===== src/rtl/agu_pkg.sv =====
// Shared types and constants for the AGU memory request path.
package agu_pkg;

  localparam int TAG_W = 6;

  // funct3[1:0] access sizes; 2'b11 is not a legal RV32 load/store size
  localparam logic [1:0] LS_BYTE = 2'b00;
  localparam logic [1:0] LS_HALF = 2'b01;
  localparam logic [1:0] LS_WORD = 2'b10;

  // One finished memory request as held in the request FIFO (79 bits)
  typedef struct packed {
    logic [31:0]      addr;
    logic [31:0]      wdata;
    logic [3:0]       be;
    logic             we;
    logic [2:0]       funct3;
    logic [TAG_W-1:0] rd_tag;
    logic             misaligned;
  } agu_mem_req_t;

endpackage


===== src/rtl/agu_addr_calc.sv =====
// Combinational effective-address, byte-enable, store-lane and alignment
// computation for one AGU entry. The rd_tag field is left zero; the caller
// fills it in.
module agu_addr_calc
  import agu_pkg::*;
(
  input  logic [31:0]  op1,
  input  logic [31:0]  op2,
  input  logic [31:0]  imm,
  input  logic [2:0]   funct3,
  input  logic         ls,
  output agu_mem_req_t req
);

  logic [31:0] addr;
  logic [1:0]  lane;
  logic [3:0]  lane_be;
  logic        misaligned;

  assign addr = op1 + imm;
  assign lane = addr[1:0];

  // Byte-lane mask and alignment check by access size
  always_comb begin
    lane_be    = 4'h0;
    misaligned = 1'b0;
    case (funct3[1:0])
      LS_BYTE: lane_be = 4'b0001 << lane;
      LS_HALF: begin
        lane_be    = 4'b0011 << {lane[1], 1'b0};
        misaligned = lane[0];
      end
      LS_WORD: begin
        lane_be    = 4'hF;
        misaligned = (lane != 2'b00);
      end
      default: misaligned = 1'b1;
    endcase
  end

  // Assemble the request; misaligned accesses carry no lanes so the LSU
  // never touches memory for them, but the entry still flows in order.
  always_comb begin
    req            = '0;
    req.addr       = addr;
    req.wdata      = ls ? (op2 << {lane, 3'b000}) : 32'h0;
    req.be         = misaligned ? 4'h0 : lane_be;
    req.we         = ls;
    req.funct3     = funct3;
    req.misaligned = misaligned;
  end

endmodule


===== src/rtl/agu_mem_req_buffer.sv =====
// In-order request FIFO between the AGU issue port and the load/store unit.
// Each accepted entry is converted to a memory request on the way in, so the
// FIFO head drives mem_* directly with no bypass from issue_*.
module agu_mem_req_buffer
  import agu_pkg::*;
#(
  parameter  int DEPTH = 4,
  localparam int PTR_W = $clog2(DEPTH)
) (
  input  logic             clk,
  input  logic             rst,
  input  logic             flush,
  input  logic             issue_valid,
  output logic             issue_ready,
  input  logic [31:0]      issue_op1_data,
  input  logic [31:0]      issue_op2_data,
  input  logic [TAG_W-1:0] issue_rd_tag,
  input  logic [2:0]       issue_funct3,
  input  logic             issue_agu_ls,
  input  logic [31:0]      issue_agu_imm,
  output logic             mem_req_valid,
  input  logic             mem_req_ready,
  output logic [31:0]      mem_addr,
  output logic [31:0]      mem_wdata,
  output logic [3:0]       mem_be,
  output logic             mem_we,
  output logic [2:0]       mem_funct3,
  output logic [TAG_W-1:0] mem_rd_tag,
  output logic             mem_misaligned,
  output logic [PTR_W:0]   buf_count
);

  localparam logic [PTR_W:0] FULL_COUNT = (PTR_W + 1)'(DEPTH);

  agu_mem_req_t     calc_req;
  agu_mem_req_t     push_entry;
  agu_mem_req_t     head_entry;
  agu_mem_req_t     storage [DEPTH];

  logic [PTR_W-1:0] wr_ptr_reg;
  logic [PTR_W-1:0] rd_ptr_reg;
  logic [PTR_W:0]   count_reg;
  logic             clear;
  logic             push;
  logic             pop;

  agu_addr_calc u_addr_calc (
    .op1    (issue_op1_data),
    .op2    (issue_op2_data),
    .imm    (issue_agu_imm),
    .funct3 (issue_funct3),
    .ls     (issue_agu_ls),
    .req    (calc_req)
  );

  // Attach the destination tag to the computed request
  always_comb begin
    push_entry        = calc_req;
    push_entry.rd_tag = issue_rd_tag;
  end

  // A full FIFO can still take an entry when the head leaves in the same cycle
  assign clear         = rst | flush;
  assign mem_req_valid = (count_reg != '0);
  assign issue_ready   = (count_reg != FULL_COUNT) | mem_req_ready;
  assign push          = issue_valid & issue_ready & ~clear;
  assign pop           = mem_req_valid & mem_req_ready & ~clear;
  assign buf_count     = count_reg;

  // Pointer and occupancy bookkeeping; reset and flush both empty the FIFO
  always_ff @(posedge clk) begin
    if (clear) begin
      wr_ptr_reg <= '0;
      rd_ptr_reg <= '0;
      count_reg  <= '0;
    end else begin
      if (push) wr_ptr_reg <= wr_ptr_reg + PTR_W'(1);
      if (pop)  rd_ptr_reg <= rd_ptr_reg + PTR_W'(1);
      case ({push, pop})
        2'b10:   count_reg <= count_reg + (PTR_W + 1)'(1);
        2'b01:   count_reg <= count_reg - (PTR_W + 1)'(1);
        default: count_reg <= count_reg;
      endcase
    end
  end

  // Entry storage; contents are only meaningful between the pointers
  always_ff @(posedge clk) begin
    if (push) storage[wr_ptr_reg] <= push_entry;
  end

  // Head request; zero while empty so stale entries never show on the bus
  assign head_entry     = mem_req_valid ? storage[rd_ptr_reg] : '0;
  assign mem_addr       = head_entry.addr;
  assign mem_wdata      = head_entry.wdata;
  assign mem_be         = head_entry.be;
  assign mem_we         = head_entry.we;
  assign mem_funct3     = head_entry.funct3;
  assign mem_rd_tag     = head_entry.rd_tag;
  assign mem_misaligned = head_entry.misaligned;

endmodule


===== config.mk =====
export PLATFORM = asap7
export DESIGN_NAME = agu_mem_req_buffer
export DESIGN_NICKNAME = d
export VERILOG_FILES = /design/src/rtl/agu_pkg.sv /design/src/rtl/agu_addr_calc.sv /design/src/rtl/agu_mem_req_buffer.sv
export SDC_FILE = /design/constraint.sdc
export NUM_CORES = 1
export LEC_CHECK = 0
export BUFFER_PORTS_ARGS = -buffer_cell BUFx2_ASAP7_75t_R
export CORE_MARGIN = 1.5
export CORE_UTILIZATION = 50
export CORNER = TC
export CTS_BUF_LIST = BUFx2_ASAP7_75t_R BUFx4_ASAP7_75t_R BUFx8_ASAP7_75t_R
export DETAILED_ROUTE_END_ITERATION = 16
export GPL_ROUTABILITY_DRIVEN = 0
export GPL_TIMING_DRIVEN = 1
export MAX_ROUTING_LAYER = M5
export PLACE_DENSITY = 0.71
export SLEW_MARGIN = 0
export SYNTH_ARGS = -nofsm -noshare
export SYNTH_HDL_FRONTEND = slang
export SYNTH_SLANG_ARGS = --single-unit

===== constraint.sdc =====
# times in ps, capacitances in fF
create_clock -name clk -period 990 [get_ports clk]
set_input_delay 148.5 -clock clk [delete_from_list [all_inputs] [get_ports clk]]
set_output_delay 148.5 -clock clk [all_outputs]
set_load 0.5 [all_outputs]

===== asap7_excerpts/config.mk =====
# Excerpt of asap7/config.mk
# The design's config.mk overrides what is set with ?=.
export DONT_USE_CELLS          = *x1p*_ASAP7* *xp*_ASAP7*
export DONT_USE_CELLS          += SDF* ICG*
export IO_PLACER_H             ?= M4
export IO_PLACER_V             ?= M5
export MIN_ROUTING_LAYER       ?= M2
export MIN_CLK_ROUTING_LAYER   ?= M4
export MAX_ROUTING_LAYER       ?= M7

===== asap7_excerpts/tech.lef =====
# Excerpt of asap7/lef/asap7_tech_1x_201209.lef
LAYER M2
  TYPE ROUTING ;
  DIRECTION HORIZONTAL ;
  WIDTH 0.018 ;
  PITCH 0.045 0.036 ;
END M2
LAYER M3
  TYPE ROUTING ;
  DIRECTION VERTICAL ;
  PITCH 0.036 ;
  WIDTH 0.018 ;
END M3
LAYER M4
  TYPE ROUTING ;
  DIRECTION HORIZONTAL ;
  PITCH 0.048 ;
  WIDTH 0.024 ;
END M4
LAYER M5
  TYPE ROUTING ;
  DIRECTION VERTICAL ;
  PITCH 0.048 ;
  WIDTH 0.024 ;
END M5
LAYER M6
  TYPE ROUTING ;
  DIRECTION HORIZONTAL ;
  PITCH 0.064 ;
  WIDTH 0.032 ;
END M6
LAYER M7
  TYPE ROUTING ;
  DIRECTION VERTICAL ;
  PITCH 0.064 ;
  WIDTH 0.032 ;
  TYPE ROUTING ;
  DIRECTION VERTICAL ;
END M7
# Excerpt of asap7/lef/asap7sc7p5t_28_R_1x_220121a.lef
SITE asap7sc7p5t
  CLASS CORE ;
  SIZE 0.054 BY 0.270 ;
END asap7sc7p5t

===== asap7_excerpts/setRC.tcl =====
# Excerpt of asap7/setRC.tcl
# Resistance in kohm and capacitance in fF, per um of wire. Final timing uses extracted values instead.
set_layer_rc -layer M2 -resistance 4.62311E-02 -capacitance 1.84542E-01
set_layer_rc -layer M3 -resistance 3.63251E-02 -capacitance 1.53955E-01
set_layer_rc -layer M4 -resistance 2.03083E-02 -capacitance 1.89434E-01
set_layer_rc -layer M5 -resistance 1.93005E-02 -capacitance 1.71593E-01
set_layer_rc -layer M6 -resistance 1.18619E-02 -capacitance 1.76146E-01
set_layer_rc -layer M7 -resistance 1.25311E-02 -capacitance 1.47030E-01
set_wire_rc -signal -resistance 3.23151E-02 -capacitance 1.73323E-01
set_wire_rc -clock -resistance 5.13971E-02 -capacitance 1.44549E-01

===== asap7_excerpts/cells.lib =====
/* Parts of the Liberty data used for synthesis and timing (excerpt, values as in the source). It
   holds, for a selection of cell families, the type with the most total area after synthesis of run
   1. It also covers part of the worst setup path after synthesis of run 1. Delay tables are given
   for some arcs of that path, cut to the rows and columns near its slews and loads. Further tables
   are examples, with their first few index points only. All files have the units and conditions of
   the first. Other cells, attributes and tables are omitted. */
/* asap7/lib/NLDM/asap7sc7p5t_AO_RVT_TT_nldm_211120.lib.gz */
library (asap7sc7p5t_AO_RVT_TT_nldm_211120) {
  delay_model : table_lookup;
  capacitive_load_unit (1,ff);
  leakage_power_unit : "1pW";
  time_unit : "1ps";
  voltage_unit : "1V";
  input_threshold_pct_fall : 50;
  input_threshold_pct_rise : 50;
  nom_temperature : 25;
  nom_voltage : 0.7;
  output_threshold_pct_fall : 50;
  output_threshold_pct_rise : 50;
  slew_lower_threshold_pct_fall : 10;
  slew_lower_threshold_pct_rise : 10;
  slew_upper_threshold_pct_fall : 90;
  slew_upper_threshold_pct_rise : 90;
  operating_conditions (PVT_0P7V_25C) {
    process : 1;
    temperature : 25;
    voltage : 0.7;
  }
  cell (AO21x1_ASAP7_75t_R) {
    area : 0.08748;
    leakage_power () {
      value : 121.333;
    }
    pin (Y) {
      direction : output;
      function : "(A1 * A2) + (B)";
      max_capacitance : 46.08;
    }
    pin (A1) {
      direction : input;
      capacitance : 0.556025;
      rise_capacitance : 0.556025;
      fall_capacitance : 0.547479;
    }
    pin (A2) {
      direction : input;
      capacitance : 0.57002;
      rise_capacitance : 0.57002;
      fall_capacitance : 0.56961;
    }
    pin (B) {
      direction : input;
      capacitance : 0.570737;
      rise_capacitance : 0.56451;
      fall_capacitance : 0.570737;
    }
  }
}
/* asap7/lib/NLDM/asap7sc7p5t_INVBUF_RVT_TT_nldm_220122.lib.gz */
library (asap7sc7p5t_INVBUF_RVT_TT_nldm_211120) {
  lu_table_template (delay_template_7x7_x1) {
    variable_1 : input_net_transition;
    variable_2 : total_output_net_capacitance;
  }
  cell (BUFx2_ASAP7_75t_R) {
    area : 0.0729;
    pin (Y) {
      direction : output;
      function : "A";
      max_capacitance : 92.16;
      timing () {
        related_pin : "A";
        timing_sense : positive_unate;
        timing_type : combinational;
        cell_rise (delay_template_7x7_x1) {
          index_1 ("5, 10, 20, 40");
          index_2 ("2.88, 5.76, 11.52");
          values ( \
            "20.4947, 26.5415, 38.1179", \
            "22.2233, 28.3809, 39.8884", \
            "25.515, 31.5351, 43.0399", \
            "31.04, 37.1229, 48.6769" \
          );
        }
      }
    }
    pin (A) {
      direction : input;
      capacitance : 0.534279;
      rise_capacitance : 0.534279;
      fall_capacitance : 0.53423;
    }
  }
}
/* asap7/lib/NLDM/asap7sc7p5t_OA_RVT_TT_nldm_211120.lib.gz */
library (asap7sc7p5t_OA_RVT_TT_nldm_211120) {
  cell (OA211x2_ASAP7_75t_R) {
    area : 0.11664;
    leakage_power () {
      value : 158.446;
    }
    pin (Y) {
      direction : output;
      function : "(A1 * B * C) + (A2 * B * C)";
      max_capacitance : 92.16;
    }
    pin (A1) {
      direction : input;
      capacitance : 0.488092;
      rise_capacitance : 0.483123;
      fall_capacitance : 0.488092;
    }
    pin (A2) {
      direction : input;
      capacitance : 0.516908;
      rise_capacitance : 0.516651;
      fall_capacitance : 0.516908;
    }
    pin (B) {
      direction : input;
      capacitance : 0.393812;
      rise_capacitance : 0.393812;
      fall_capacitance : 0.387549;
    }
    pin (C) {
      direction : input;
      capacitance : 0.404454;
      rise_capacitance : 0.404454;
      fall_capacitance : 0.395856;
    }
  }
}
/* asap7/lib/NLDM/asap7sc7p5t_SEQ_RVT_TT_nldm_220123.lib */
library (asap7sc7p5t_SEQ_RVT_TT_nldm_220123) {
  power_lut_template (passive_power_template_7x1) {
    variable_1 : input_transition_time;
  }
  cell (DFFHQNx1_ASAP7_75t_R) {
    area : 0.2916;
    leakage_power () {
      value : 229.737;
    }
    pin (QN) {
      direction : output;
      function : "IQN";
      max_capacitance : 46.08;
    }
    pin (CLK) {
      direction : input;
      capacitance : 0.474736;
      rise_capacitance : 0.474467;
      fall_capacitance : 0.474736;
      internal_power () {
        when : "(!D * !QN)";
        fall_power (passive_power_template_7x1) {
          index_1 ("5, 10");
          values ( \
            "0.573837, 0.570405" \
          );
        }
      }
    }
    pin (D) {
      direction : input;
      capacitance : 0.558822;
      rise_capacitance : 0.558822;
      fall_capacitance : 0.555706;
    }
    ff (IQN,IQNN) {
      clocked_on : "CLK";
      next_state : "!D";
    }
  }
}
/* asap7/lib/NLDM/asap7sc7p5t_SIMPLE_RVT_TT_nldm_211120.lib.gz */
library (asap7sc7p5t_SIMPLE_RVT_TT_nldm_211120) {
  lu_table_template (delay_template_7x7_x1) {
    variable_1 : input_net_transition;
    variable_2 : total_output_net_capacitance;
  }
  cell (AND2x2_ASAP7_75t_R) {
    area : 0.08748;
    leakage_power () {
      value : 149.786;
    }
    pin (Y) {
      direction : output;
      function : "(A * B)";
      max_capacitance : 92.16;
    }
    pin (A) {
      direction : input;
      capacitance : 0.483326;
      rise_capacitance : 0.483326;
      fall_capacitance : 0.470103;
    }
    pin (B) {
      direction : input;
      capacitance : 0.526322;
      rise_capacitance : 0.526025;
      fall_capacitance : 0.526322;
    }
  }
  cell (AND3x1_ASAP7_75t_R) {
    area : 0.08748;
    pin (Y) {
      direction : output;
      function : "(A * B * C)";
      max_capacitance : 46.08;
      timing () {
        related_pin : "A";
        timing_sense : positive_unate;
        timing_type : combinational;
        cell_rise (delay_template_7x7_x1) {
          index_1 ("20, 40");
          index_2 ("0.72, 1.44");
          values ( \
            "26.0651, 29.7847", \
            "30.938, 34.7693" \
          );
        }
      }
    }
    pin (A) {
      direction : input;
      capacitance : 0.589755;
      rise_capacitance : 0.589102;
      fall_capacitance : 0.589755;
    }
    pin (B) {
      direction : input;
      capacitance : 0.553015;
      rise_capacitance : 0.553015;
      fall_capacitance : 0.541101;
    }
    pin (C) {
      direction : input;
      capacitance : 0.55229;
      rise_capacitance : 0.55229;
      fall_capacitance : 0.539277;
    }
  }
  cell (FAx1_ASAP7_75t_R) {
    area : 0.20412;
    pin (CON) {
      direction : output;
      function : "(!A * !B) + (!A * !CI) + (!B * !CI)";
      max_capacitance : 46.08;
    }
    pin (SN) {
      direction : output;
      function : "(A * B * !CI) + (A * !B * CI) + (!A * B * CI) + (!A * !B * !CI)";
      max_capacitance : 46.08;
      timing () {
        related_pin : "CI";
        timing_sense : non_unate;
        timing_type : combinational;
        cell_fall (delay_template_7x7_x1) {
          index_1 ("5, 10, 20, 40");
          index_2 ("2.88, 5.76, 11.52");
          values ( \
            "77.5302, 131.435, 238.676", \
            "79.0035, 132.937, 240.497", \
            "82.2491, 136.04, 243.568", \
            "88.4718, 142.082, 249.458" \
          );
        }
      }
    }
    pin (A) {
      direction : input;
      capacitance : 1.82696;
      rise_capacitance : 1.82329;
      fall_capacitance : 1.82696;
    }
    pin (B) {
      direction : input;
      capacitance : 1.99671;
      rise_capacitance : 1.99586;
      fall_capacitance : 1.99671;
    }
    pin (CI) {
      direction : input;
      capacitance : 1.49446;
      rise_capacitance : 1.4923;
      fall_capacitance : 1.49446;
    }
  }
  cell (NAND2x1_ASAP7_75t_R) {
    area : 0.08748;
    leakage_power () {
      value : 91.2355;
    }
    pin (Y) {
      direction : output;
      function : "(!A) + (!B)";
      max_capacitance : 46.08;
      timing () {
        related_pin : "A";
        timing_sense : negative_unate;
        timing_type : combinational;
        cell_rise (delay_template_7x7_x1) {
          index_1 ("5, 10");
          index_2 ("0.72, 1.44, 2.88");
          values ( \
            "10.3771, 13.3413, 19.1228", \
            "12.0925, 15.154, 20.9162" \
          );
        }
      }
    }
    pin (A) {
      direction : input;
      capacitance : 0.990183;
      rise_capacitance : 0.990183;
      fall_capacitance : 0.953971;
    }
    pin (B) {
      direction : input;
      capacitance : 0.990331;
      rise_capacitance : 0.988843;
      fall_capacitance : 0.990331;
    }
  }
}

Word level (Yosys, flattened, before mapping):

Memory sizes are Yosys's and may differ from the RTL's. A register that Yosys moved wholly into a read port is not among the register bits.
Index checks and enable logic that the tools add are counted.

* multiplexer cells: 10
* add/sub/neg operators: 5
* bitwise logic cells: 7
* shift operators: 3
* equal/unequal tests: 5
* reductions and logical operators: 4

Operators with widths (count)
* $mux W79: 1
* $add A32 B32 Y32: 1
* $mux W32: 1
* $shl A32 B5 Y32: 1
* $pmux W4 S3: 1
* $pmux W3 S2: 1
* $add A2 B1 Y2 const B: 2
* $and A1 B1 Y1: 4
* $eq A2 B1 Y1 const B: 2
* $eq A2 B2 Y1 const B: 2
* $mux W2: 2
* $mux W4: 1
* $reduce_bool A2 Y1: 2
* $shl A1 B2 Y4 const A: 1
* $shl A2 B2 Y4 const A: 1
* $add A3 B1 Y3 const B: 1
* $ne A3 B3 Y1 const B: 1
* $pmux W1 S3: 1
* $reduce_bool A3 Y1: 1
* $sub A3 B1 Y3 const B: 1
* $logic_not A2 Y1: 1
* $mux W1: 2
* $or A1 B1 Y1: 2
* $not A1 Y1: 1

* memories kept: 1
* logic and storage cells: 38
* bits of input ports: 111
* flip-flop bits (word level): 7
* memory bits (writable): 316

Memories
* storage: words 4, bits a word 79, read ports 1, clocked after memory_dff 1, write ports 1, RTL line agu_mem_req_buffer.sv:38 `agu_mem_req_t storage [DEPTH];`

Logic depth before layout (Yosys ltp):

Gate-level depths: netlist of run 1.

* word-level depth: 6
* mapped depth: 9
* mapped depth without buffers: 9

Cells and area by module:

From an unflattened synthesis of run 1, not the netlist that was laid out.

* cells, all modules: 2316
* area total of the unflattened synthesis: 273.360 um^2

Modules (own cells, without submodules)
* agu_mem_req_buffer: area each 229.008 um^2, instances 1, cells each 1906
* agu_addr_calc: area each 44.352 um^2, instances 1, cells each 410

Worst setup path before layout of run 1:

No wires, ideal clock.

* path type: input port to flip-flop
* start point: input issue_op1_data[0]
* end point: memory storage[2][24] (netlist name)
* slack: 531.2 ps
* required time: 970.0 ps
* buffers on the path: 2
* stages on the path: 8
* library setup time: 20.0 ps
* arrival time: 438.8 ps
* cells stage by stage: NAND2x1 > FAx1 > INVx1 > AND2x2 > BUFx2 > BUFx2 > AND3x1 > AO21x1

RTL lines
* from (decl): RTL line agu_mem_req_buffer.sv:15 `input logic [31:0] issue_op1_data,`
* to (decl): RTL line agu_mem_req_buffer.sv:38

Use of the excerpt's cells after synthesis of run 1:

Instances and area
* DFFHQNx1: count 325, area 94.770 um^2
* AO21x1: count 271, area 23.707 um^2
* OA211x2: count 181, area 21.112 um^2
* NAND2x1: count 236, area 20.645 um^2
* AND2x2: count 164, area 14.347 um^2
* BUFx2: count 147, area 10.716 um^2
* AND3x1: count 72, area 6.299 um^2
* FAx1: count 1, area 0.204 um^2
* other types (36): count 779, area 74.722 um^2
* all cells: count 2176, area 266.522 um^2

Slew, load and delay along the worst setup path after synthesis of run 1:

No wires, ideal clock.

* path type: input port to flip-flop
* arrival at the input port: 148.5 ps

Arcs
* NAND2x1: arc A to Y, edges fall to rise, input slew 0.0 ps, load capacitance 1.49 fF, arc delay 11.7 ps, output arrival 160.2 ps
* FAx1: arc CI to SN, edges rise to fall, input slew 19.6 ps, load capacitance 4.10 fF, arc delay 105.0 ps, output arrival 265.2 ps
* INVx1: arc A to Y, edges fall to rise, input slew 84.2 ps, load capacitance 2.97 fF, arc delay 40.0 ps, output arrival 305.2 ps
* AND2x2: arc A to Y, edges rise to rise, input slew 46.6 ps, load capacitance 1.60 fF, arc delay 28.3 ps, output arrival 333.5 ps
* BUFx2: arc A to Y, edges rise to rise, input slew 13.3 ps, load capacitance 5.33 fF, arc delay 28.5 ps, output arrival 362.0 ps
* BUFx2: arc A to Y, edges rise to rise, input slew 27.1 ps, load capacitance 5.89 fF, arc delay 33.8 ps, output arrival 395.8 ps
* AND3x1: arc A to Y, edges rise to rise, input slew 29.7 ps, load capacitance 0.56 fF, arc delay 27.6 ps, output arrival 423.4 ps
* AO21x1: arc B to Y, edges rise to rise, input slew 11.9 ps, load capacitance 0.56 fF, arc delay 15.4 ps, output arrival 438.8 ps

* arrival time: 438.8 ps
* required time: 970.0 ps
* slack: 531.2 ps

==> key figures, run 1 <==
Floorplanning
  – Die Wd: 26.09 microns
  – Die span in y: 26.09 microns
  – Starting Density: 0.5036
  – Io pins: 195
  – Die footprint: 680.5 sq um
  – Core area: 529.2 sq um
  – Site Rows: 85

Timing
  – Fmax: 1553 MHz
  – Tcrit/Tclk final: 0.6506
  – Slew margin rel.: 0.1426
  – Clk_skew: 5.892 ps
  – Final setup vio count: 0
  – Worst setup margin: 345.9 ps
  – Final Hold Viols: 0
  – Final slew viol count: 0
  – Unrepaired setup endpoints after global routing: no
  – Tightest hold margin: 55.80 ps
  – Final worst path period need: 644.1 ps
  – Setup tns final: 0 ps
  – Tightest Pin Transition: 274.4 ps

Power
  – Clock network power share: 0.271
  – Switching power total: 0.0003030 W
  – Int Power: 0.0008271 W
  – Reg power frac: 0.473
  – Switching Share: 0.2680
  – Power Density: 3964 nW/um^2
  – Total power: 0.001130 W
  – Combinational fraction of design power: 0.256
  – Max rail drop VDD: 1.153 mV
  – Leakage: 265.1 nW

Worst setup path
  – Worst path bufs/invs: 2
  – Slowest cell on the critical path: DFFHQNx3
  – Crit path DAT: 496 ps
  – Crit path cell chain: BUFx6f, OA211x2, OA21x2, BUFx2
  – Setup CP Type: reg2out
  – Crit path required time: 842 ps
  – R2r setup slk: 497 ps
  – Reg-to-reg startpoint: buf_count[0]$_SDFFE_PP0P_
  – CP Capture Type: primary output
  – Reg-to-Reg End: storage[0][46]$_DFFE_PP_
  – Reg2Reg Depth: 7
  – Top Family by Delay on Critical Path: flip-flops
  – Maximum fanout along the worst path: 104
  – Largest stage delay, worst path: 137 ps
  – Worst setup SP type: flop

GRT
  – Vias in the first global route: 17.67k
  – Largest net degree at the start of global routing: 105
  – Gr usage total: 0.1332
  – Global-route wire length before repair: 9.063 mm
  – Total gr overflow: 0

Logic synthesis
  – Share of the synthesized area in the top cell type: 0.3556
  – Synth Register Bits: 325
  – Post-Syn Area: 266.5 sq um
  – Yosys cell types: 44
  – Seq/Total Area, Yosys: 0.3556
  – Mapped Cells: 2176
  – Warnings from Yosys: 1
  – Top post-synthesis cells by count: 325 x DFFHQNx1, 271 x AO21x1, 236 x NAND2x1
  – Ys async rst share: 0
  – Count leader, synth: DFFHQNx1
  – Main synth FF type: DFFHQNx1
  – Mean Syn Cell Area: 0.1225 sq um
  – Top post-synthesis cells by area: DFFHQNx1 36%, AO21x1 8.9%, OA211x2 7.9%, NAND2x1 7.7%, OA21x2 6.8%
  – Most area-hungry cell type in the Yosys netlist: DFFHQNx1
  – Net Count, Synth: 2288

Route
  – Overall routed net length: 5.934 mm
  – Vias per cell: 7.789
  – First DRT Iteration DRCs: 500
  – WL/cell: 2.404 microns
  – First-pass DRT Iterations: 4
  – Post-route ant nets: 0
  – DRC viols: 0
  – Vias post-DR: 19.22k

Layout
  – Largest register by flop count: storage
  – Diode count: 0
  – Share of cells above drive strength 1: 0.4178
  – Area Growth Syn to Fin: 6.986%
  – Fin nets: 2385
  – Final design utilization: 0.5388
  – Max reg flops: 316

Job
  – # Max-Cap Violations: 0

Run status
  – Status: finished, final reports clean

Clock tree
  – CTS tree: built
  – Worst-Skew Late Latency: 84 ps
  – CTS sink cnt: 325
  – H-tree levels: 2
  – Clk slew on worst S/H paths: 15 ps
  – Root buf cell: BUFx8
  – PostCTS Resize Cnt: 0
  – CTS Hold Bufs: 0
  – TritonCTS buffer count: 40
  – Clk buf depth: 3
  – Post-CTS Setup Repair Bufs: 0

Placed design
  – Place WS: 428.1 ps
  – Post-DP HPWL: 3.900 mm
  – Port buffer count: 194

Worst hold path
  – Worst Hold Class: reg2reg
  – Hold Crit Endpoint: storage[1][50]$_DFFE_PP_
  – WHS Path Cells: 1
  – Hold Path Origin: storage[1][50]$_DFFE_PP_
## metrics by stage
step	area [sq um]	cells
6_report	285.1	2468
5_1_grt	285.1	2468
3_3_place_gp	275.8	2401
3_5_place_dp	275.8	2401
4_1_cts	285.1	2468
2_1_floorplan	266.5	2176
## worst max-delay path by stage
stage | from | end | slack [ps] | depth (start not counted)
2_1_floorplan | issue_op1_data[0] | storage[2][24]$_DFFE_PP_ | 531 | 8
3_3_place_gp | rst | storage[0][45]$_DFFE_PP_ | 433 | 7
3_5_place_dp | mem_req_ready | storage[0][41]$_DFFE_PP_ | 428 | 8
4_1_cts | flop | mem_wdata[20] | 360 | 5
5_1_grt | flop | mem_addr[13] | 332 | 5
6_report | flop | mem_rd_tag[3] | 346 | 4
## power groups by stage
stage          combinational [W]  clock, W  sequential (W)
2_1_floorplan           0.000248         0        0.000543
3_3_place_gp            0.000285         0        0.000547
3_5_place_dp            0.000288         0        0.000547
4_1_cts                 0.000289  0.000309        0.000535
5_1_grt                 0.000303  0.000322        0.000538
6_report                0.000289  0.000306        0.000535
## placed cells by master (no fill, tap or decap), drive strengths merged
cell,count
OA31,1
INV,179
FA,1
AOI211,2
OR2,52
XNOR2,20
AO31,2
OA211,181
NOR2,130
NAND3,2
AOI21,18
OAI21,4
BUF,274
AOI221,6
MAJ,23
XOR2,45
AND3,73
OR4,8
AO32,6
AO221,10
AND4,35
OA21,177
AOI22,2
OR3,21
AO22,10
AO21,277
DFFHQN,325
AND2,166
AND5,3
AO211,8
NAND2,237
## cells by family (layout without fill, tap and decap cells)
logic type | after synthesis | after routing | synth area share
xor+xnor | 65 | 65 | 0.03944
fa+ha+maj | 24 | 24 | 0.01214
flops | 325 | 325 | 0.3556
compound gates | 704 | 704 | 0.2775
simple gates | 727 | 727 | 0.2434
buf+inv | 331 | 453 | 0.07194
## worst reg2reg max path: cells and delay by family (launching register included)
family / cells / stage delay, ps
AO/OA/AOI/OAI: 2 / 66
buffers and inverters: 1 / 141
AND/OR/NAND/NOR: 4 / 212
flip-flops: 1 / 69
## final cells by class
cell class                 count  area [sq um]
clock buffer                  64         9.156
tap                          170         4.957
sequential                   325         94.81
timing repair buffer         210         15.72
multi-input combinational   1520         152.6
fill                        2821         244.0
clock inverter                 3        0.2041
inverter                     176         7.713
## layer usage
layer	wire [microns]	global-route usage	part of all wire
M7	0	-	0
M6	0	-	0
M5	186	0.02336	0.031
M4	517	0.02173	0.087
M3	2851	0.2112	0.48
M2	2378	0.2398	0.40
Note: power is estimated with default switching activity, not from simulation.
==> run 2: changes to the inputs <==
==> constraint.sdc (replaced) <==
# times in ps, capacitances in fF
create_clock -name clk -period 615 [get_ports clk]
set_input_delay 92.25 -clock clk [delete_from_list [all_inputs] [get_ports clk]]
set_output_delay 92.25 -clock clk [all_outputs]
set_load 0.5 [all_outputs]
==> key figures, run 2 (same netlist as run 1, synthesis figures left out) <==
Power
  – Total power: 0.001818 W (was 0.001130 W)
  – Max rail drop VDD: 2.176 mV (was 1.153 mV)
  – Leakage: 270.2 nW (was 265.1 nW)
  – Power Density: 6331 nW/um^2 (was 3964 nW/um^2)

Worst setup path
  – Maximum fanout along the worst path: 60 (was 104)
  – Reg2Reg Depth: 7 (unchanged)
  – Setup CP Type: reg2out (unchanged)
  – Crit path required time: 523 ps (was 842 ps)
  – R2r setup slk: 171 ps (was 497 ps)
  – Worst setup SP type: flop (unchanged)
  – CP Capture Type: primary output (unchanged)
  – Crit path DAT: 431 ps (was 496 ps)

Clock tree
  – TritonCTS buffer count: 39 (was 40)
  – Post-CTS Setup Repair Bufs: 0 (unchanged)
  – CTS Hold Bufs: 0 (unchanged)
  – Root buf cell: BUFx8 (unchanged)
  – PostCTS Resize Cnt: 0 (unchanged)
  – CTS sink cnt: 325 (unchanged)
  – H-tree levels: 2 (unchanged)
  – Worst-Skew Late Latency: 83 ps (was 84 ps)
  – Clk buf depth: 3 (unchanged)
  – CTS tree: built (unchanged)
  – Clk slew on worst S/H paths: 16 ps (was 15 ps)

Timing
  – Slew margin rel.: 0.2795 (was 0.1426)
  – Final slew viol count: 0 (unchanged)
  – Worst setup margin: 91.35 ps (was 345.9 ps)
  – Fmax: 1910 MHz
  – Final setup vio count: 0 (unchanged)
  – Setup tns final: 0 ps (unchanged)
  – Tcrit/Tclk final: 0.8515
  – Unrepaired setup endpoints after global routing: no (unchanged)
  – Tightest Pin Transition: 230.6 ps (was 274.4 ps)
  – Tightest hold margin: 34.92 ps (was 55.80 ps)
  – Clk_skew: 5.163 ps (was 5.892 ps)
  – Final worst path period need: 523.6 ps
  – Final Hold Viols: 0 (unchanged)

Layout
  – Fin nets: 2399 (was 2385)
  – Commonest non-fill, non-tap cell in the layout: DFFHQNx1 (unchanged)
  – Diode count: 0 (unchanged)
  – Share of cells above drive strength 1: 0.4215 (was 0.4178)
  – Max reg flops: 316 (unchanged)
  – Most frequent cells in the layout: 323 x DFFHQNx1, 271 x AO21x1, 236 x NAND2x1 (unchanged)
  – Fill count: 2825 (was 2821)
  – Design area: 287.1 sq um (was 285.1 sq um)
  – Largest register by flop count: storage (unchanged)
  – Area Growth Syn to Fin: 7.724% (was 6.986%)
  – Area of the multi-input gates: 152.6 sq um (unchanged)
  – FF+latch area: 94.81 sq um (unchanged)

Run status
  – Status: finished, final reports clean (unchanged)

Route
  – DRC viols: 0 (unchanged)
  – Vias per cell: 7.790 (was 7.789)
  – First-pass DRT Iterations: 4 (unchanged)
  – Vias post-DR: 19.34k (was 19.22k)
  – Post-route ant nets: 0 (unchanged)
  – First DRT Iteration DRCs: 503 (was 500)
  – Overall routed net length: 6.049 mm (was 5.934 mm)
  – WL/cell: 2.436 microns (was 2.404 microns)

Floorplanning
  – Die footprint: 680.5 sq um (unchanged)
  – Die Wd: 26.09 microns (unchanged)
  – Die span in y: 26.09 microns (unchanged)
  – Core area: 529.2 sq um (unchanged)
  – Starting Density: 0.5036 (unchanged)
  – Site Rows: 85 (unchanged)
  – Io pins: 195 (unchanged)

Placed design
  – Port buffer count: 194 (unchanged)
  – Place WS: 145.1 ps (was 428.1 ps)
  – Dpl cell area: 277.9 sq um (was 275.8 sq um)
  – Post-DP HPWL: 4.081 mm (was 3.900 mm)

Worst hold path
  – WHS Path Cells: 2 (was 1)
  – Worst Hold Class: in2reg (was reg2reg)

Job
  – # Max-Cap Violations: 0 (unchanged)

GRT
  – Global-route wire length before repair: 9.271 mm (was 9.063 mm)
  – Largest net degree at the start of global routing: 87 (was 105)
  – Gr usage total: 0.1361 (was 0.1332)
  – Vias in the first global route: 17.86k (was 17.67k)
  – Total gr overflow: 0 (unchanged)
## run 2: changes by cell type in the layout (fill, tap and decap cells not counted), sizes merged
| cell | delta |
|---|---|
| BUF | +13 |
| INV | +2 |
## run 2: cell type report
cell class,instances,area share
Clock buffer,62,0.03103
Clock inverter,5,0.001219
Inverter,176,0.02686
Multi-Input combinational cell,1520,0.5314
Sequential cell,325,0.3302
Tap cell,170,0.01727
Timing Repair Buffer,225,0.06195
## run 2: worst paths after layout
check | endpoint | from
hold reg to reg | storage[0][52]$_DFFE_PP_ | storage[0][52]$_DFFE_PP_
hold / removal | storage[0][4]$_DFFE_PP_ | issue_rd_tag[3]
setup reg to reg | storage[1][27]$_DFFE_PP_ | buf_count[0]$_SDFFE_PP0P_
setup / recovery | mem_wdata[5] | flop
## run 2: critical path: stages, from the launching register on
cell and delay, ps:
DFFHQNx3 130, BUFx6f 66, OA211x2 57, OA21x2 26, BUFx2 19
## run 2: power breakdown
group,total (W),switching [W],internal (W)
clock,0.000489,0.000220,0.000269
sequential,0.000861,0.0000718,0.000789
combinational,0.000468,0.000198,0.000269
total,0.00182,0.000490,0.00133
## run 2: routing by layer
layer | track usage | share of wire | routed length, microns
M2 | 0.2493 | 0.40 | 2435
M3 | 0.2142 | 0.48 | 2879
M4 | 0.02212 | 0.088 | 531
M5 | 0.02170 | 0.034 | 203
M6 | - | 0 | 0
M7 | - | 0 | 0
## run 2: through the flow
step | cells | utilization
floorplan | 2176 | -
global placement | 2416 | 0.5251
detailed placement | 2416 | 0.5251
CTS | 2483 | 0.5426
global route | 2483 | 0.5426
finish | 2483 | 0.5426
==> run 3: changes to the inputs <==
--- a/config.mk
+++ b/config.mk
@@ -14,7 +14,7 @@
 export GPL_ROUTABILITY_DRIVEN = 0
 export GPL_TIMING_DRIVEN = 1
 export MAX_ROUTING_LAYER = M5
-export PLACE_DENSITY = 0.71
+export PLACE_DENSITY = 0.79
 export SLEW_MARGIN = 0
 export SYNTH_ARGS = -nofsm -noshare
 export SYNTH_HDL_FRONTEND = slang
==> constraint.sdc (replaced) <==
# times in ps, capacitances in fF
create_clock -name clk -period 615 [get_ports clk]
set_input_delay 123 -clock clk [delete_from_list [all_inputs] [get_ports clk]]
set_output_delay 123 -clock clk [all_outputs]
set_load 0.5 [all_outputs]
==> key figures, run 3 (same netlist as run 1, synthesis figures left out) <==
Worst setup path
  – Top Family by Delay on Critical Path: flip-flops (unchanged)
  – Crit path required time: 492 ps (was 523 ps)
  – Crit path cell chain: BUFx10, OA211x2, OA21x2, BUFx2 (was BUFx6f, OA211x2, OA21x2, BUFx2)
  – Largest stage delay, worst path: 131 ps (was 130 ps)
  – Crit path DAT: 408 ps (was 431 ps)
  – CP Capture Type: primary output (unchanged)
  – Worst path bufs/invs: 2 (unchanged)
  – Setup CP Type: reg2out (unchanged)
  – Worst setup SP type: flop (unchanged)
  – Slowest cell on the critical path: DFFHQNx3 (unchanged)
  – Maximum fanout along the worst path: 49 (was 60)

Route
  – Sum of routed wire segments on M2: 2.294 mm (was 2.435 mm)
  – DR top layer: M5 (unchanged)
  – DRC viols: 0 (unchanged)
  – Overall routed net length: 6.030 mm (was 6.049 mm)
  – Vias per cell: 7.889 (was 7.790)
  – Vias post-DR: 19.59k (was 19.34k)
  – Post-route ant nets: 0 (unchanged)
  – First DRT Iteration DRCs: 426 (was 503)
  – Routed wl M4: 632 microns (was 531 microns)
  – M3 wire len: 2.896 mm (was 2.879 mm)
  – First-pass DRT Iterations: 5 (was 4)
  – WL/cell: 2.429 microns (was 2.436 microns)

Floorplanning
  – Io pins: 195 (unchanged)
  – Core area: 529.2 sq um (unchanged)
  – Starting Density: 0.5036 (unchanged)
  – Die footprint: 680.5 sq um (unchanged)
  – Die span in y: 26.09 microns (unchanged)
  – Site Rows: 85 (unchanged)
  – Die Wd: 26.09 microns (unchanged)

Placed design
  – Dpl cell area: 277.8 sq um (was 277.9 sq um)
  – Post-placement cell count: 2416 (unchanged)
  – Place WS: 107.4 ps (was 145.1 ps)
  – Post-DP HPWL: 4.114 mm (was 4.081 mm)
  – Port buffer count: 194 (unchanged)

Layout
  – Share of cells above drive strength 1: 0.4215 (unchanged)
  – Area Growth Syn to Fin: 8.042% (was 7.724%)
  – Most frequent cells in the layout: 323 x DFFHQNx1, 271 x AO21x1, 236 x NAND2x1 (unchanged)
  – Final Non-Filler Cells: 2483 (unchanged)
  – Diode count: 0 (unchanged)
  – Max reg flops: 316 (unchanged)
  – Largest register by flop count: storage (unchanged)
  – Commonest non-fill, non-tap cell in the layout: DFFHQNx1 (unchanged)
  – Design area: 288.0 sq um (was 287.1 sq um)
  – Fin nets: 2399 (unchanged)

Timing
  – Unrepaired setup endpoints after global routing: no (unchanged)
  – Final setup vio count: 0 (unchanged)
  – Setup tns final: 0 ps (unchanged)
  – Final Hold Viols: 0 (unchanged)
  – Fmax: 1884 MHz (was 1910 MHz)
  – Tcrit/Tclk final: 0.8630 (was 0.8515)
  – Clk_skew: 5.065 ps (was 5.163 ps)
  – Final slew viol count: 0 (unchanged)
  – Tightest Pin Transition: 233.2 ps (was 230.6 ps)
  – Slew margin rel.: 0.2714 (was 0.2795)
  – Tightest hold margin: 55.62 ps (was 34.92 ps)
  – Final worst path period need: 530.8 ps (was 523.6 ps)
  – Worst setup margin: 84.24 ps (was 91.35 ps)

GRT
  – Vias in the first global route: 17.56k (was 17.86k)
  – Global-route wire length before repair: 9.186 mm (was 9.271 mm)
  – Total gr overflow: 0 (unchanged)
  – Gr usage total: 0.1353 (was 0.1361)
  – Largest net degree at the start of global routing: 80 (was 87)

Clock tree
  – Root buf cell: BUFx8 (unchanged)
  – TritonCTS buffer count: 39 (unchanged)
  – H-tree levels: 2 (unchanged)
  – CTS tree: built (unchanged)
  – Worst-Skew Late Latency: 85 ps (was 83 ps)
  – CTS sink cnt: 325 (unchanged)
  – CTS Hold Bufs: 0 (unchanged)
  – Post-CTS Setup Repair Bufs: 0 (unchanged)
  – Clk slew on worst S/H paths: 15 ps (was 16 ps)
  – Clk buf depth: 3 (unchanged)
  – PostCTS Resize Cnt: 0 (unchanged)

Worst hold path
  – Worst Hold Class: reg2reg (was in2reg)

Power
  – Leakage: 271.3 nW (was 270.2 nW)
  – Power Density: 6411 nW/um^2 (was 6331 nW/um^2)
  – Max rail drop VDD: 2.023 mV (was 2.176 mV)

Run status
  – Status: finished, final reports clean (unchanged)

Job
  – # Max-Cap Violations: 0 (unchanged)
==> run 3: final timing paths <==
path | start | cells past startpoint | slack, ps | end
worst max-delay path | flop | 4 | 84 | mem_rd_tag[0]
worst min-delay path | storage[0][52]$_DFFE_PP_ | 1 | 56 | storage[0][52]$_DFFE_PP_
worst max register to register | buf_count[0]$_SDFFE_PP0P_ | 7 | 173 | storage[1][45]$_DFFE_PP_
worst min register to register | storage[0][52]$_DFFE_PP_ | 1 | 56 | storage[0][52]$_DFFE_PP_
==> run 3: layer usage <==
metal	vias up	GRT usage
M1	7600	-
M6	0	-
M2	10560	0.2458
M3	1256	0.2115
M4	177	0.02503
M7	-	-
M5	0	0.02223
==> run 3: stage by stage <==
| stage | total power, W | util |
|---|---|---|
| final | 0.001846 | 0.5442 |
| after detailed placement | 0.001345 | 0.5249 |
| after floorplan | 0.001272 | - |
| after global routing | 0.001898 | 0.5442 |
| after CTS | 0.001848 | 0.5442 |
| after global placement | 0.001338 | 0.5249 |
==> run 3: area by class of cell <==
cell class	instances	area, sq um
clock buffer	60	9.375
clock inverter	7	0.7873
fill	2672	241.2
inverter	176	7.713
multi-input combinational	1520	152.6
sequential	325	94.81
tap	170	4.957
timing repair buffer	225	17.73
==> run 3: worst reg2reg max path: cells and delay by family (launching register included) <==
family	cells	stage delay [ps]
AND/OR/NAND/NOR	4	179
AO/OA/AOI/OAI	2	65
flip-flops	1	69
buffers and inverters	1	125
==> run 3: report_power, final <==
part	switching [W]	internal, W
Combinational	0.000199	0.000269
Clock	0.000226	0.000291
Sequential	0.0000720	0.000789
